--- src/rtl/alu_pkg.sv ---
// Shared ALU definitions used by the ALU, the decoder and the writeback stage.
//   - ALUOp encodings (OP_ADD .. OP_OR)
//   - wb_state_t : writeback FSM states
//   - two_write()  : op writes Lower then Upper on consecutive cycles
//   - sets_flags() : op updates the zero/negative status flags
//   - is_valid_op(): op produces at least one register write
package alu_pkg;

    localparam logic [3:0] OP_ADD  = 4'b0000;
    localparam logic [3:0] OP_SUB  = 4'b0001;
    localparam logic [3:0] OP_MUL  = 4'b0100;
    localparam logic [3:0] OP_DIV  = 4'b0101;
    localparam logic [3:0] OP_MOV  = 4'b0111;
    localparam logic [3:0] OP_SWAP = 4'b1000;
    localparam logic [3:0] OP_AND  = 4'b1001;
    localparam logic [3:0] OP_OR   = 4'b1011;

    typedef enum logic [1:0] {
        IDLE  = 2'd0,
        WR_LO = 2'd1,
        WR_HI = 2'd2
    } wb_state_t;

    function automatic logic two_write(input logic [3:0] op);
        return (op == OP_DIV) || (op == OP_SWAP);
    endfunction

    function automatic logic sets_flags(input logic [3:0] op);
        return (op == OP_ADD) || (op == OP_SUB) || (op == OP_MUL) || (op == OP_DIV);
    endfunction

    function automatic logic is_valid_op(input logic [3:0] op);
        return sets_flags(op) || two_write(op) ||
               (op == OP_MOV) || (op == OP_AND) || (op == OP_OR);
    endfunction

endpackage

--- src/rtl/alu_writeback.sv ---
// Writeback stage downstream of the ALU.
// Captures one ALU result per accepted transfer and writes it into the
// register file through a single write port. div and swap write Lower first,
// then Upper on the following cycle. Holds the zero/negative status flags.
//
// Ports
//   clk       : clock, rising edge
//   rst       : asynchronous active-low reset
//   in_valid  : ALU result valid
//   in_ready  : stage can accept this cycle
//   in_op     : ALUOp of the result
//   in_lower  : ALU Lower result
//   in_upper  : ALU Upper result
//   in_rd     : destination of Lower
//   in_rs     : destination of Upper for swap
//   wr_en     : register-file write strobe (registered)
//   wr_addr   : register-file write address (registered)
//   wr_data   : register-file write data (registered)
//   flag_z    : last arithmetic Lower was zero
//   flag_n    : last arithmetic Lower was negative
//   busy      : FSM not idle
module alu_writeback
    import alu_pkg::*;
#(
    parameter int DATA_W  = 16,
    parameter int ADDR_W  = 4,
    parameter int REM_REG = 15
) (
    input  logic              clk,
    input  logic              rst,
    input  logic              in_valid,
    output logic              in_ready,
    input  logic [3:0]        in_op,
    input  logic [DATA_W-1:0] in_lower,
    input  logic [DATA_W-1:0] in_upper,
    input  logic [ADDR_W-1:0] in_rd,
    input  logic [ADDR_W-1:0] in_rs,
    output logic              wr_en,
    output logic [ADDR_W-1:0] wr_addr,
    output logic [DATA_W-1:0] wr_data,
    output logic              flag_z,
    output logic              flag_n,
    output logic              busy
);

    localparam logic [ADDR_W-1:0] REM_ADDR = ADDR_W'(REM_REG);

    wb_state_t         state_q;
    logic [3:0]        op_q;
    logic [DATA_W-1:0] upper_q;
    logic [ADDR_W-1:0] hi_addr_q;   // Upper destination, resolved at capture
    logic              wr_en_q;
    logic [ADDR_W-1:0] wr_addr_q;
    logic [DATA_W-1:0] wr_data_q;
    logic              flag_z_q;
    logic              flag_n_q;

    logic accept;

    // Ready depends only on registered state, so there is no combinational
    // path from in_valid back to in_ready.
    assign in_ready = (state_q == IDLE) ||
                      (state_q == WR_HI) ||
                      ((state_q == WR_LO) && !two_write(op_q));
    assign accept   = in_valid && in_ready;

    // NOTE: all state below is written with non-blocking assignments so every
    // register samples the pre-edge values of its neighbours.
    always_ff @(posedge clk or negedge rst) begin
        if (!rst) begin
            state_q   <= IDLE;
            op_q      <= '0;
            upper_q   <= '0;
            hi_addr_q <= '0;
            wr_en_q   <= 1'b0;
            wr_addr_q <= '0;
            wr_data_q <= '0;
            flag_z_q  <= 1'b0;
            flag_n_q  <= 1'b0;
        end else if (accept) begin
            op_q      <= in_op;
            upper_q   <= in_upper;
            hi_addr_q <= (in_op == OP_DIV) ? REM_ADDR : in_rs;
            if (is_valid_op(in_op)) begin
                state_q   <= WR_LO;
                wr_en_q   <= 1'b1;
                wr_addr_q <= in_rd;
                wr_data_q <= in_lower;
                if (sets_flags(in_op)) begin
                    flag_z_q <= (in_lower == '0);
                    flag_n_q <= in_lower[DATA_W-1];
                end
            end else begin
                // Unknown op: swallowed without a write or flag update.
                state_q <= IDLE;
                wr_en_q <= 1'b0;
            end
        end else if ((state_q == WR_LO) && two_write(op_q)) begin
            // Second write of div/swap. On an address collision this write
            // lands after the Lower write, so Upper wins.
            state_q   <= WR_HI;
            wr_en_q   <= 1'b1;
            wr_addr_q <= hi_addr_q;
            wr_data_q <= upper_q;
        end else begin
            state_q <= IDLE;
            wr_en_q <= 1'b0;
        end
    end

    assign wr_en   = wr_en_q;
    assign wr_addr = wr_addr_q;
    assign wr_data = wr_data_q;
    assign flag_z  = flag_z_q;
    assign flag_n  = flag_n_q;
    assign busy    = (state_q != IDLE);

endmodule

--- config.mk ---
export PLATFORM = asap7
export DESIGN_NAME = alu_writeback
export DESIGN_NICKNAME = d
export VERILOG_FILES = /design/src/rtl/alu_pkg.sv /design/src/rtl/alu_writeback.sv
export SDC_FILE = /design/constraint.sdc
export NUM_CORES = 1
export LEC_CHECK = 0
export BUFFER_PORTS_ARGS = -buffer_cell BUFx4_ASAP7_75t_R
export CAP_MARGIN = 20
export CELL_PAD_IN_SITES_DETAIL_PLACEMENT = 0
export CELL_PAD_IN_SITES_GLOBAL_PLACEMENT = 2
export CORE_MARGIN = 1
export CORE_UTILIZATION = 37
export CORNER = BC
export CTS_CLUSTER_DIAMETER = 40
export DETAILED_ROUTE_END_ITERATION = 8
export PLACE_DENSITY_LB_ADDON = 0.1
export SLEW_MARGIN = 10
export SYNTH_ARGS = -nofsm -noshare
export SYNTH_HDL_FRONTEND = slang
export SYNTH_SLANG_ARGS = --single-unit
--- constraint.sdc ---
# times in ps, capacitances in fF
create_clock -name clk -period 340 [get_ports clk]
set_input_delay 51 -clock clk [delete_from_list [all_inputs] [get_ports clk]]
set_output_delay 51 -clock clk [all_outputs]
set_load 1 [all_outputs]
==> Word level (Yosys, flattened, before mapping) <==
Index checks and enable logic that the tools add are counted.
{ "totals": {"ff_bits": 49, "latchBits": 0, "mem_bits_rw": 0, "rom_bits": 0, "in_bits": 47, "output_inout_bits": 25, "elab_cells": 56, "memories": 0} }
{ "classes": {"n_addsub": 0, "mul": 0, "div_mod_pow": 0, "order_cmp": 0, "eq_ne": 12, "shift": 0, "n_mux": 13, "n_bitwise": 0, "reduce_logical": 22} }
{ "ops": {"columns": ["op", "count"], "rows": [
  ["$mux 16", 3],
  ["$eq 4x3->1 const B", 4],
  ["$eq 4x4->1 const B", 4],
  ["$logic_not 16->1", 1],
  ["$mux 4", 4],
  ["$logic_or 1x1->1", 11],
  ["$eq 4x1->1 const B", 1],
  ["$logic_not 4->1", 1],
  ["$mux 1", 4],
  ["$mux 2", 2],
  ["$reduce_bool 2->1", 2],
  ["$logic_and 1x1->1", 3],
  ["$reduce_and 3->1", 1],
  ["$eq 2x1->1 const B", 1],
  ["$eq 2x2->1 const B", 1],
  ["$logic_not 2->1", 1],
  ["$ne 2x1->1 const B", 1],
  ["$reduce_and 2->1", 1],
  ["$logic_not 1->1", 1]
]} }

==> Logic depth before layout (Yosys ltp) <==
Gate-level depths: netlist of run 1.
{ "logic_depth": {"word_depth": 10, "depth_mapped": 7, "depth_no_buf": 5} }

==> Worst setup path before layout of run 1 <==
No wires, ideal clock.
{ "synth_timing": {"kind": "input-to-reg", "startpoint": "input port in_op[3]", "endpoint": "register wr_data_q[10], in the netlist wr_data[10]", "setup_ps": 14.7, "arrival_ps": 176.2, "t_required_ps": 325.3, "slack_ps": 149.0, "path_stages": 7, "path_buffers": 2, "cell_sequence": "BUFx6f > OAI21x1 > AOI22x1 > AND5x2 > NOR3x1 > BUFx4f > OA31x2"} }
{ "synth_between": {"elab_chain_len": 10, "word_cells_on_any_way": 18, "classes_between": "8 x eq/ne; 10 x reduce/logical"} }
{ "synth_rtl": {"columns": ["item", "line", "rtl"], "rows": [
  ["start, declared", "alu_writeback.sv:33", "input logic [3:0] in_op,"],
  ["$eq 4x1->1 / $logic_not 4->1 (equally long branches)", "alu_pkg.sv:29", "return (op == OP_ADD) || (op == OP_SUB) || (op == OP_MUL) || (op == OP_DIV);"],
  ["$logic_or 1x1->1 (3 in a row)", "alu_pkg.sv:29", null],
  ["$logic_or 1x1->1 (2 in a row)", "alu_pkg.sv:33", "return sets_flags(op) || two_write(op) ||"],
  ["$logic_or 1x1->1", "alu_pkg.sv:34", "(op == OP_MOV) || (op == OP_AND) || (op == OP_OR);"],
  ["$logic_or 1x1->1 (*)", "alu_pkg.sv:34", null],
  ["$ne 2x1->1 (no line) (*)", null, null],
  ["$reduce_and 2->1 (no line) (*)", null, null],
  ["end signal, assigned", "alu_writeback.sv:88", "wr_data_q <= in_lower;"],
  ["end signal, assigned", "alu_writeback.sv:104", "wr_data_q <= upper_q;"],
  ["end, declared", "alu_writeback.sv:54", "logic [DATA_W-1:0] wr_data_q;"]
]} }
Mark *: on every way between the ends. The rest lies on a longest branch, timed or not.
A chain may end at the register's enable or synchronous reset.

==> Worst setup path in the final report of run 1 <==
{ "layout_timing": {"startpoint": "register op_q[0]", "endpoint": "register wr_data_q[15], in the netlist wr_data[15]"} }
{ "layout_between": {"elab_chain_len": 8, "word_cells_on_any_way": 12, "classes_between": "3 x eq/ne; 1 x mux; 8 x reduce/logical"} }
{ "layout_rtl": {"columns": ["item", "line", "rtl"], "rows": [
  ["start, declared", "alu_writeback.sv:49", "logic [3:0] op_q;"],
  ["start signal, assigned", "alu_writeback.sv:81", "op_q <= in_op;"],
  ["$eq 4x3->1 / $eq 4x4->1 (equally long branches)", "alu_pkg.sv:25", "return (op == OP_DIV) || (op == OP_SWAP);"],
  ["$logic_or 1x1->1 (*)", "alu_pkg.sv:25", null],
  ["$logic_not 1->1", "alu_writeback.sv:64", "((state_q == WR_LO) && !two_write(op_q));"],
  ["$logic_and 1x1->1", "alu_writeback.sv:64", null],
  ["$logic_or 1x1->1", "alu_writeback.sv:63", "(state_q == WR_HI) ||"],
  ["$logic_and 1x1->1", "alu_writeback.sv:65", "assign accept = in_valid && in_ready;"],
  ["$ne 2x1->1 (no line) / $reduce_bool 2->1 (equally long branches)", null, null],
  ["$reduce_and 2->1 (no line)", null, null]
]} }
Marks and branches as above.

==> results of run 1 <==
stage by stage:
step | hold WS (ps) | setup WS [ps] | power, mW
floorplan | 34.1 | 149 | 0.505
global placement | 39.2 | 81.7 | 0.600
detailed placement | 38.6 | 79.5 | 0.602
CTS | 21.3 | 85.5 | 0.706
global route | 12.7 | 74.0 | 0.726
finish | 13.6 | 82.7 | 0.700
layer usage:
layer	track usage, %	share of wire [%]	vias up
M7	0	0	-
M6	0	0	0
M5	2.58	5.5	0
M4	2.12	7.2	46
M3	13.3	48	132
M2	14.2	39	1399
M1	-	-	1001
logic make-up after synthesis:
family | after synthesis | synth area share (%)
simple gates | 91 | 22.9
other cells | 1 | 0.115
flops | 49 | 48.7
buf+inv | 50 | 8.60
compound gates | 51 | 19.7
area by class of cell:
cell class | count | area share, %
Clock inverter | 1 | 0.149
Sequential cell | 49 | 38.0
Clock buffer | 7 | 1.25
Tie cell | 49 | 4.38
Inverter | 33 | 2.98
Timing Repair Buffer | 75 | 15.7
Multi-Input combinational cell | 142 | 33.2
Tap cell | 74 | 4.41
synth_stat cells (all sizes together), types with 2 or more instances:
cell type  count  area [µm²]
OR4           25        2.55
BUF           17        1.82
AND2          30        2.62
DFFASRHQN     49        18.6
AO21          19        1.69
AND3           3       0.262
OA21           6       0.612
NAND2          3       0.262
AND4           2       0.204
NOR2          17        1.49
OR5            3       0.350
OR2            2       0.175
OAI21          2       0.233
OR3            4       0.350
OA31          21        4.59
INV           33        1.46
worst max-delay path: cells and delay by family (launching register included):
kind | cells | cell delay (ps)
flops | 1 | 49
buf+inv | 2 | 48
simple gates | 3 | 109
compound gates | 1 | 30
power by group through the flow:
stage	Sequential, mW	Clock [mW]	Combinational, mW
4_1_cts	0.289	0.110	0.307
3_3_place_gp	0.295	0	0.305
5_1_grt	0.291	0.115	0.319
2_1_floorplan	0.294	0	0.211
6_report	0.289	0.108	0.303
3_5_place_dp	0.296	0	0.306
registers in the layout, summed over array words and instances (netlist names):
signal / flops
flag_n: 1
flag_z: 1
hi_addr_q: 4
op_q: 4
state_q: 2
upper_q: 16
wr_addr: 4
wr_data: 16
wr_en: 1
final timing paths:
kind | from | endpoint | slack, ps | cells after the start
worst max-delay path | op_q[0] | wr_data[15] | 83 | 6
worst min-delay path | rst | upper_q[10] | 14 | 1
worst max register to register | op_q[0] | wr_data[15] | 83 | 6
worst min register to register | flag_z | flag_z | 40 | 1
max in group asynchronous | rst | hi_addr_q[0] | 289 | 1
min in group clk | in_upper[14] | upper_q[14] | 23 | 2
==> summary.md, run 1 <==
| Metric | Value |
|---|---|
| Post-DP Area | `48.2 µm²` |
| Maximum clock path buffer count | `2` |
| Hold Crit Class | `input pin to async pin` |
| DR WL M4 | `56 µm` |
| Full die area | `148 µm²` |
| Starting Density | `between 30% and 40%` |
| Crit path DAT | `286 ps` |
| CTS tree | `built` |
| Sequential share of power | `41.3%` |
| Inst Count DP | `422` |
| Most frequent cells in the layout | `BUFx4, DFFASRHQNx1, TIEHIx1` |
| P_sw | `0.217 mW` |
| M2 WL | `305 µm` |
| Worst-path fanout max | `21` |
| Share of layout cells above drive strength 1 | `41.3%` |
| # resized after CTS | `0` |
| Crit path launch type | `flip-flop` |
| # H-tree levels | `2` |
| GRT overflow | `0` |
| Final wirelength | `781 µm` |
| Final Setup Violations | `0` |
| Core footprint | `between 100 and 150 µm²` |
| Vias | `2578` |
| Status | `complete, no violations` |
| Critical path class | `flip-flop to flip-flop` |
| Post-CTS Hold Buffers | `0` |
| Critical Path RT | `369 ps` |
| Netlist cell types | `27` |
| Sw frac | `30.9%` |
| CP max-delay cell | `DFFASRHQNx1` |
| Period utilization | `75.7%` |
| Crit-path cells | `INVx1 > OR4x1 > AND5x2 > NOR3x1 > BUFx3 > OA31x2` |
| Nets@finish | `402` |
| Row Count | `37` |
| Worst-Margin Slew | `between 100 and 150 ps` |
| Commonest non-fill, non-tap cell in the layout | `BUFx4` |
| Clock latency on the worst-skew pair | `about 40 ps` |
| Reg area | `18.6 µm²` |
| Die Wd | `12.2 µm` |
| Synth Warn # | `1` |
| CTS Buf Count | `5` |
| Final Non-Filler Cells | `430` |
| Finished Core Util | `48.5%` |
| Clock Sinks | `49` |
| Clock share of power | `15.4%` |
| Root Driver | `BUFx2` |
| FF+latch count, synth | `between 40 and 50` |
| Area Overhead vs Synth | `28.3%` |
| Final instance area | `48.9 µm²` |
| Post-Route Skew | `3.93 ps` |
| Relative max-transition margin | `63.3%` |
| Total track usage | `6.57%` |
| Die span in y | `12.2 µm` |
| First-pass GRT wire length | `around 1.2 mm` |
| Clock-pin slew on the worst setup and hold paths | `roughly 31 ps` |
| # fillers | `568` |
| Post-synth ARST share | `100%` |
| Sequential cell area fraction in the yosys report | `between 40% and 50%` |
| Area occupied by multi-input gates | `16.2 µm²` |
| Pwr Density | `14300 nW/µm²` |
| Post CTS Setup Buffer Count | `0` |
| Drt wl/cell | `1.82 µm` |
| Drt pass-1 iters | `2` |
| P_int | `a little under 0.5 mW` |
| Final worst path period need | `257 ps` |
| Port Buffer Count | `71` |
| Vias per cell | `roughly 6.0` |
| Setup_tns | `0 ps` |
| Power share of the combinational group | `between 40% and 50%` |
| IR drop worst, VDD | `between 4000 and 5000 µV` |
| Avg Inst Size Synth | `roughly 0.16 µm²` |
| Dominant synthesized flop cell | `DFFASRHQNx1` |
| Max stage delay on crit path | `between 40 and 50 ps` |
| Critical path endpoint category | `flip-flop` |
| Initial DRC count | `41` |
| Fmax | `3.89 GHz` |
| Final Hold Fails | `0` |
| Synthesized area | `38.1 µm²` |
| M3 wire len | `375 µm` |
| GPL Wtd Cong | `0.520` |
| Final slew viol count | `0` |
| Pin count of the biggest net entering global routing | `50` |
| RSZ-0062 raised after global routing | `no` |
| Static Leakage | `23.6 nW` |
| # IOs | `72` |
| Post-DP HPWL | `~580 µm` |
| Number of global-route vias before repair | `2623` |
| Max_cap viols | `0` |
| Final ANT Viol Nets | `0` |
| ANT cells | `0` |
| Synth Instances | `approximately 240` |
| # DRC | `0` |
(Power assumes the default switching activity.)
==> run 2: changes to the inputs <==
- CORE_UTILIZATION: 37 -> 33
- clock period: 340 -> 210 ps (I/O delays scaled with it)
==> summary.md, run 2 (synthesis gave the netlist of run 1 again) <==
| Metric | Value |
|---|---|
| Most frequent cells in the layout | `BUFx4, DFFASRHQNx1, TIEHIx1` |
| Vias | `2630` |
| GRT overflow | `0` |
| Clock Sinks | `49` |
| Full die area | `163 µm²` |
| Final worst path period need | `roughly 210 ps` |
| Period utilization | `99.4%` |
| Crit path DAT | `177 ps` |
| # IOs | `72` |
| Inst Count DP | `436` |
| Setup slack, reg-to-reg | `6 ps` |
| Clock-pin slew on the worst setup and hold paths | `21 ps` |
| Fmax | `between 4 and 5 GHz` |
| CTS tree | `built` |
| Setup_tns | `0 ps` |
| Drt pass-1 iters | `2` |
| HP Start | `in_upper[8]` |
| Final Non-Filler Cells | `452` |
| GPL Wtd Cong | `approximately 0.53` |
| Vias per cell | `5.82` |
| Core footprint | `about 110 µm²` |
| Start point of the critical path | `op_q[2]` |
| Die Wd | `12.7 µm` |
| Maximum clock path buffer count | `2` |
| Critical Path RT | `179 ps` |
| Starting Density | `between 30% and 40%` |
| Row Count | `39` |
| Final ANT Viol Nets | `0` |
| Clock latency on the worst-skew pair | `43 ps` |
| Commonest non-fill, non-tap cell in the layout | `BUFx4` |
| Reg2Reg Depth | `7` |
| Initial DRC count | `43` |
| Total track usage | `6.25%` |
| IR drop worst, VDD | `about 6700 µV` |
| Area Overhead vs Synth | `34.0%` |
| Post-Route Skew | `2.60 ps` |
| # H-tree levels | `2` |
| ANT cells | `0` |
| Hold Crit Class | `input pin to flip-flop` |
| Final Hold Fails | `0` |
| Nets@finish | `420` |
| Finished Core Util | `45.4%` |
| RSZ-0062 raised after global routing | `yes` |
| Worst-Margin Slew | `95.1 ps` |
| Final slew viol count | `0` |
| # fillers | `609` |
| Critical path endpoint category | `output port` |
| Worst-path fanout max | `3` |
| Share of layout cells above drive strength 1 | `44.4%` |
| Post-DP HPWL | `a little over 600 µm` |
| Hold Crit Endpoint | `upper_q[8]` |
| Final Setup Violations | `0` |
| Worst hold path depth | `2` |
| Status | `complete, no violations` |
| Static Leakage | `25.8 nW` |
| Port Buffer Count | `71` |
| Pwr Density | `23300 nW/µm²` |
| First-pass GRT wire length | `1.28 mm` |
| Final wirelength | `823 µm` |
| Critical path class | `flip-flop to output port` |
| Crit path launch type | `flip-flop` |
| Worst R2R End | `wr_data[10]` |
| # DRC | `0` |
| Number of global-route vias before repair | `2618` |
| Die span in y | `12.7 µm` |
| CTS Buf Count | `5` |
| Max_cap viols | `0` |
| Drt wl/cell | `1.82 µm` |
| Root Driver | `BUFx4` |
| Relative max-transition margin | `a little over two thirds` |
| Pin count of the biggest net entering global routing | `50` |
| R2R Path Start | `op_q[2]` |
run 2: cell count changes in the layout (fill, tap and decap cells not counted), sizes merged:
cell and change:
BUF +18
run 2: critical path: stages, from the launching register on:
cell and delay (ps):
DFFASRHQNx1 45, BUFx3 17, OR4x1 29, AND3x1 14
OR2x2 17, BUFx6f 12
run 2: metal layers:
metal	share of wire, %	wire [µm]	global-route usage (%)
M5	4.6	38	2.13
M6	0	0	0
M3	49	404	13.0
M2	41	335	13.5
M7	0	0	0
M4	5.3	44	1.92
run 2: worst max-delay path by stage:
stage | to | cells past startpoint
global placement | wr_data[5] | 6
global route | in_ready | 5
CTS | in_ready | 5
finish | in_ready | 5
detailed placement | wr_data[3] | 6
floorplan | wr_data[10] | 6
run 2: final cells by class:
class                           count  area, µm²  share of cell area, %
Multi-Input combinational cell    142       16.4                   32.0
Inverter                           33       1.46                   2.85
Tap cell                           78       2.27                   4.45
Tie cell                           49       2.14                   4.19
Clock inverter                      1     0.0729                  0.143
Sequential cell                    49       18.6                   36.3
Timing Repair Buffer               93       9.46                   18.5
Clock buffer                        7      0.758                   1.48
run 2: per-stage QoR:
stage                     total power, mW  cell area (µm²)  worst slack (ps)  hold WS, ps
final                                1.19             51.1              1.34         3.63
after floorplan                     0.817             40.2              21.7         14.6
after detailed placement            0.989             49.3              8.26         39.3
after global placement              0.986             49.3              13.3         40.2
after global routing                 1.23             51.1             -4.90         2.08
after CTS                            1.19             50.6             0.125         2.56
run 2: repair_timing:
action,4_1_cts,5_1_grt
endpoints found under the hold margin,0,2
gates cloned,0,1
gates resized for setup,1,6
setup endpoints to repair,1,15
setup buffers,5,1
hold buffers,0,1
pin swaps,3,0
run 2: where the power goes:
part	internal (mW)	total [mW]	switching, mW
combinational	0.309	0.521	0.213
clock	0.0874	0.200	0.113
sequential	0.434	0.467	0.0324
total	0.831	1.19	0.358
==> run 3: changes to the inputs <==
- CORE_ASPECT_RATIO: not set -> 1.75
==> summary.md, run 3 (synthesis gave the netlist of run 1 again) <==
| Metric | Value |
|---|---|
| Drt wl/cell | `1.80 µm` |
| Worst-path fanout max | `3` |
| Power share of the combinational group | `44.6%` |
| Reg2Reg Depth | `7` |
| Die span in y | `16.2 µm` |
| Worst slack, placed | `5.73 ps` |
| Post-DP HPWL | `646 µm` |
| Pwr Density | `22900 nW/µm²` |
| Clock share of power | `between 10% and 20%` |
| Hold Crit Class | `input pin to async pin` |
| R2R Path Start | `op_q[3]` |
| Critical path endpoint category | `output port` |
| Final worst path period need | `209 ps` |
| Share of layout cells above drive strength 1 | `44.7%` |
| Final wirelength | `855 µm` |
| Start point of the critical path | `op_q[3]` |
| # fillers | `613` |
| Critical Path RT | `between 150 and 200 ps` |
| Setup slack, reg-to-reg | `around 2.9 ps` |
| IR drop worst, VDD | `4140 µV` |
| # H-tree levels | `2` |
| Maximum clock path buffer count | `2` |
| Vias | `2643` |
| Final Non-Filler Cells | `475` |
| # IOs | `between 70 and 80` |
| Commonest non-fill, non-tap cell in the layout | `BUFx4` |
| Nets@finish | `418` |
| Core footprint | `113 µm²` |
| Vias per cell | `5.56` |
| Most frequent cells in the layout | `BUFx4, DFFASRHQNx1, TIEHIx1` |
| Row Count | `52` |
| Sequential share of power | `39.1%` |
| Setup_tns | `0 ps` |
| Inst Count DP | `461` |
| P_int | `0.833 mW` |
| Crit path DAT | `177 ps` |
| Clock latency on the worst-skew pair | `around 43 ps` |
| Total track usage | `6.52%` |
| Final setup margin | `approximately 1.1 ps` |
| GPL Wtd Cong | `about 0.54` |
| Final ANT Viol Nets | `0` |
| Fmax | `4.79 GHz` |
| Hold_ws | `1.18 ps` |
| Area Overhead vs Synth | `37.2%` |
| Design Power | `1.20 mW` |
| Post-Route Skew | `1.98 ps` |
| Period utilization | `about 100%` |
| Number of global-route vias before repair | `2670` |
| Final slew viol count | `0` |
| Clock-pin slew on the worst setup and hold paths | `21 ps` |
| Max_cap viols | `0` |
| Final Hold Fails | `0` |
| CTS tree | `built` |
| Initial DRC count | `78` |
| Worst R2R End | `wr_addr[3]` |
| Critical path class | `flip-flop to output port` |
| GRT overflow | `0` |
| Clock Sinks | `49` |
| Area occupied by multi-input gates | `16.7 µm²` |
| Post-CTS Hold Buffers | `0` |
| Die Wd | `~10 µm` |
| # DRC | `0` |
| Reg area | `18.6 µm²` |
| Pin count of the biggest net entering global routing | `50` |
| Drt pass-1 iters | `2` |
| Port Buffer Count | `71` |
| Static Leakage | `26.4 nW` |
| Crit path launch type | `flip-flop` |
| Relative max-transition margin | `70.3%` |
| P_sw | `roughly 0.37 mW` |
| Root Driver | `BUFx4` |
| Full die area | `164 µm²` |
| First-pass GRT wire length | `~1.3 mm` |
| CTS Buf Count | `5` |
| Status | `complete, no violations` |
| ANT cells | `0` |
| Starting Density | `33.8%` |
| Worst-Margin Slew | `95.0 ps` |
| CP endpoint | `in_ready` |
| RSZ-0062 raised after global routing | `yes` |
| Sw frac | `30.5%` |
| Final Setup Violations | `0` |
run 3: power groups by stage:
stage          clock network, mW  logic (mW)  registers, mW
2_1_floorplan                  0       0.342          0.475
3_3_place_gp                   0       0.510          0.478
3_5_place_dp                   0       0.512          0.478
4_1_cts                    0.200       0.522          0.468
5_1_grt                    0.209       0.562          0.473
6_report                   0.194       0.535          0.469
run 3: worst min-delay path by stage:
stage,start,end,depth (start not counted)
2_1_floorplan,rst,flag_n,0
3_3_place_gp,flag_z,flag_z,1
3_5_place_dp,flag_z,flag_z,1
4_1_cts,rst,upper_q[8],1
5_1_grt,in_upper[5],upper_q[5],2
6_report,rst,upper_q[9],1
run 3: critical path, stage by stage (launching register included):
cell and delay (ps):
DFFASRHQNx1 45, BUFx3 17, OR4x1 30, AND3x1 14, OR2x2 17, BUFx6f 12
run 3: layout make-up:
type	instances	area share (%)
clock buffer	6	1.31
clock inverter	1	0.167
inverter	33	2.79
multi-input combinational	142	31.9
sequential	49	35.5
tap	104	5.80
tie	49	4.10
timing repair buffer	91	18.4
run 3: layer usage:
layer	up-vias	global-route usage, %	wire [µm]
M4	37	1.87	68
M5	0	2.86	44
M7	-	0	0
M1	1031	-	-
M6	0	0	0
M3	143	14.2	457
M2	1432	12.6	285
run 3: stage by stage:
step           area, µm²  util (%)
2_1_floorplan       40.2         -
3_3_place_gp        50.1      44.3
3_5_place_dp        50.1      44.3
4_1_cts             51.3      45.4
5_1_grt             52.3      46.3
6_report            52.3      46.3
run 3: what timing repair did:
item | CTS | global route
endpoints found under the setup margin | 1 | 18
pin swaps | 3 | 3
setup buffers | 5 | 0
gates cloned | 0 | 2
resized for setup | 1 | 18
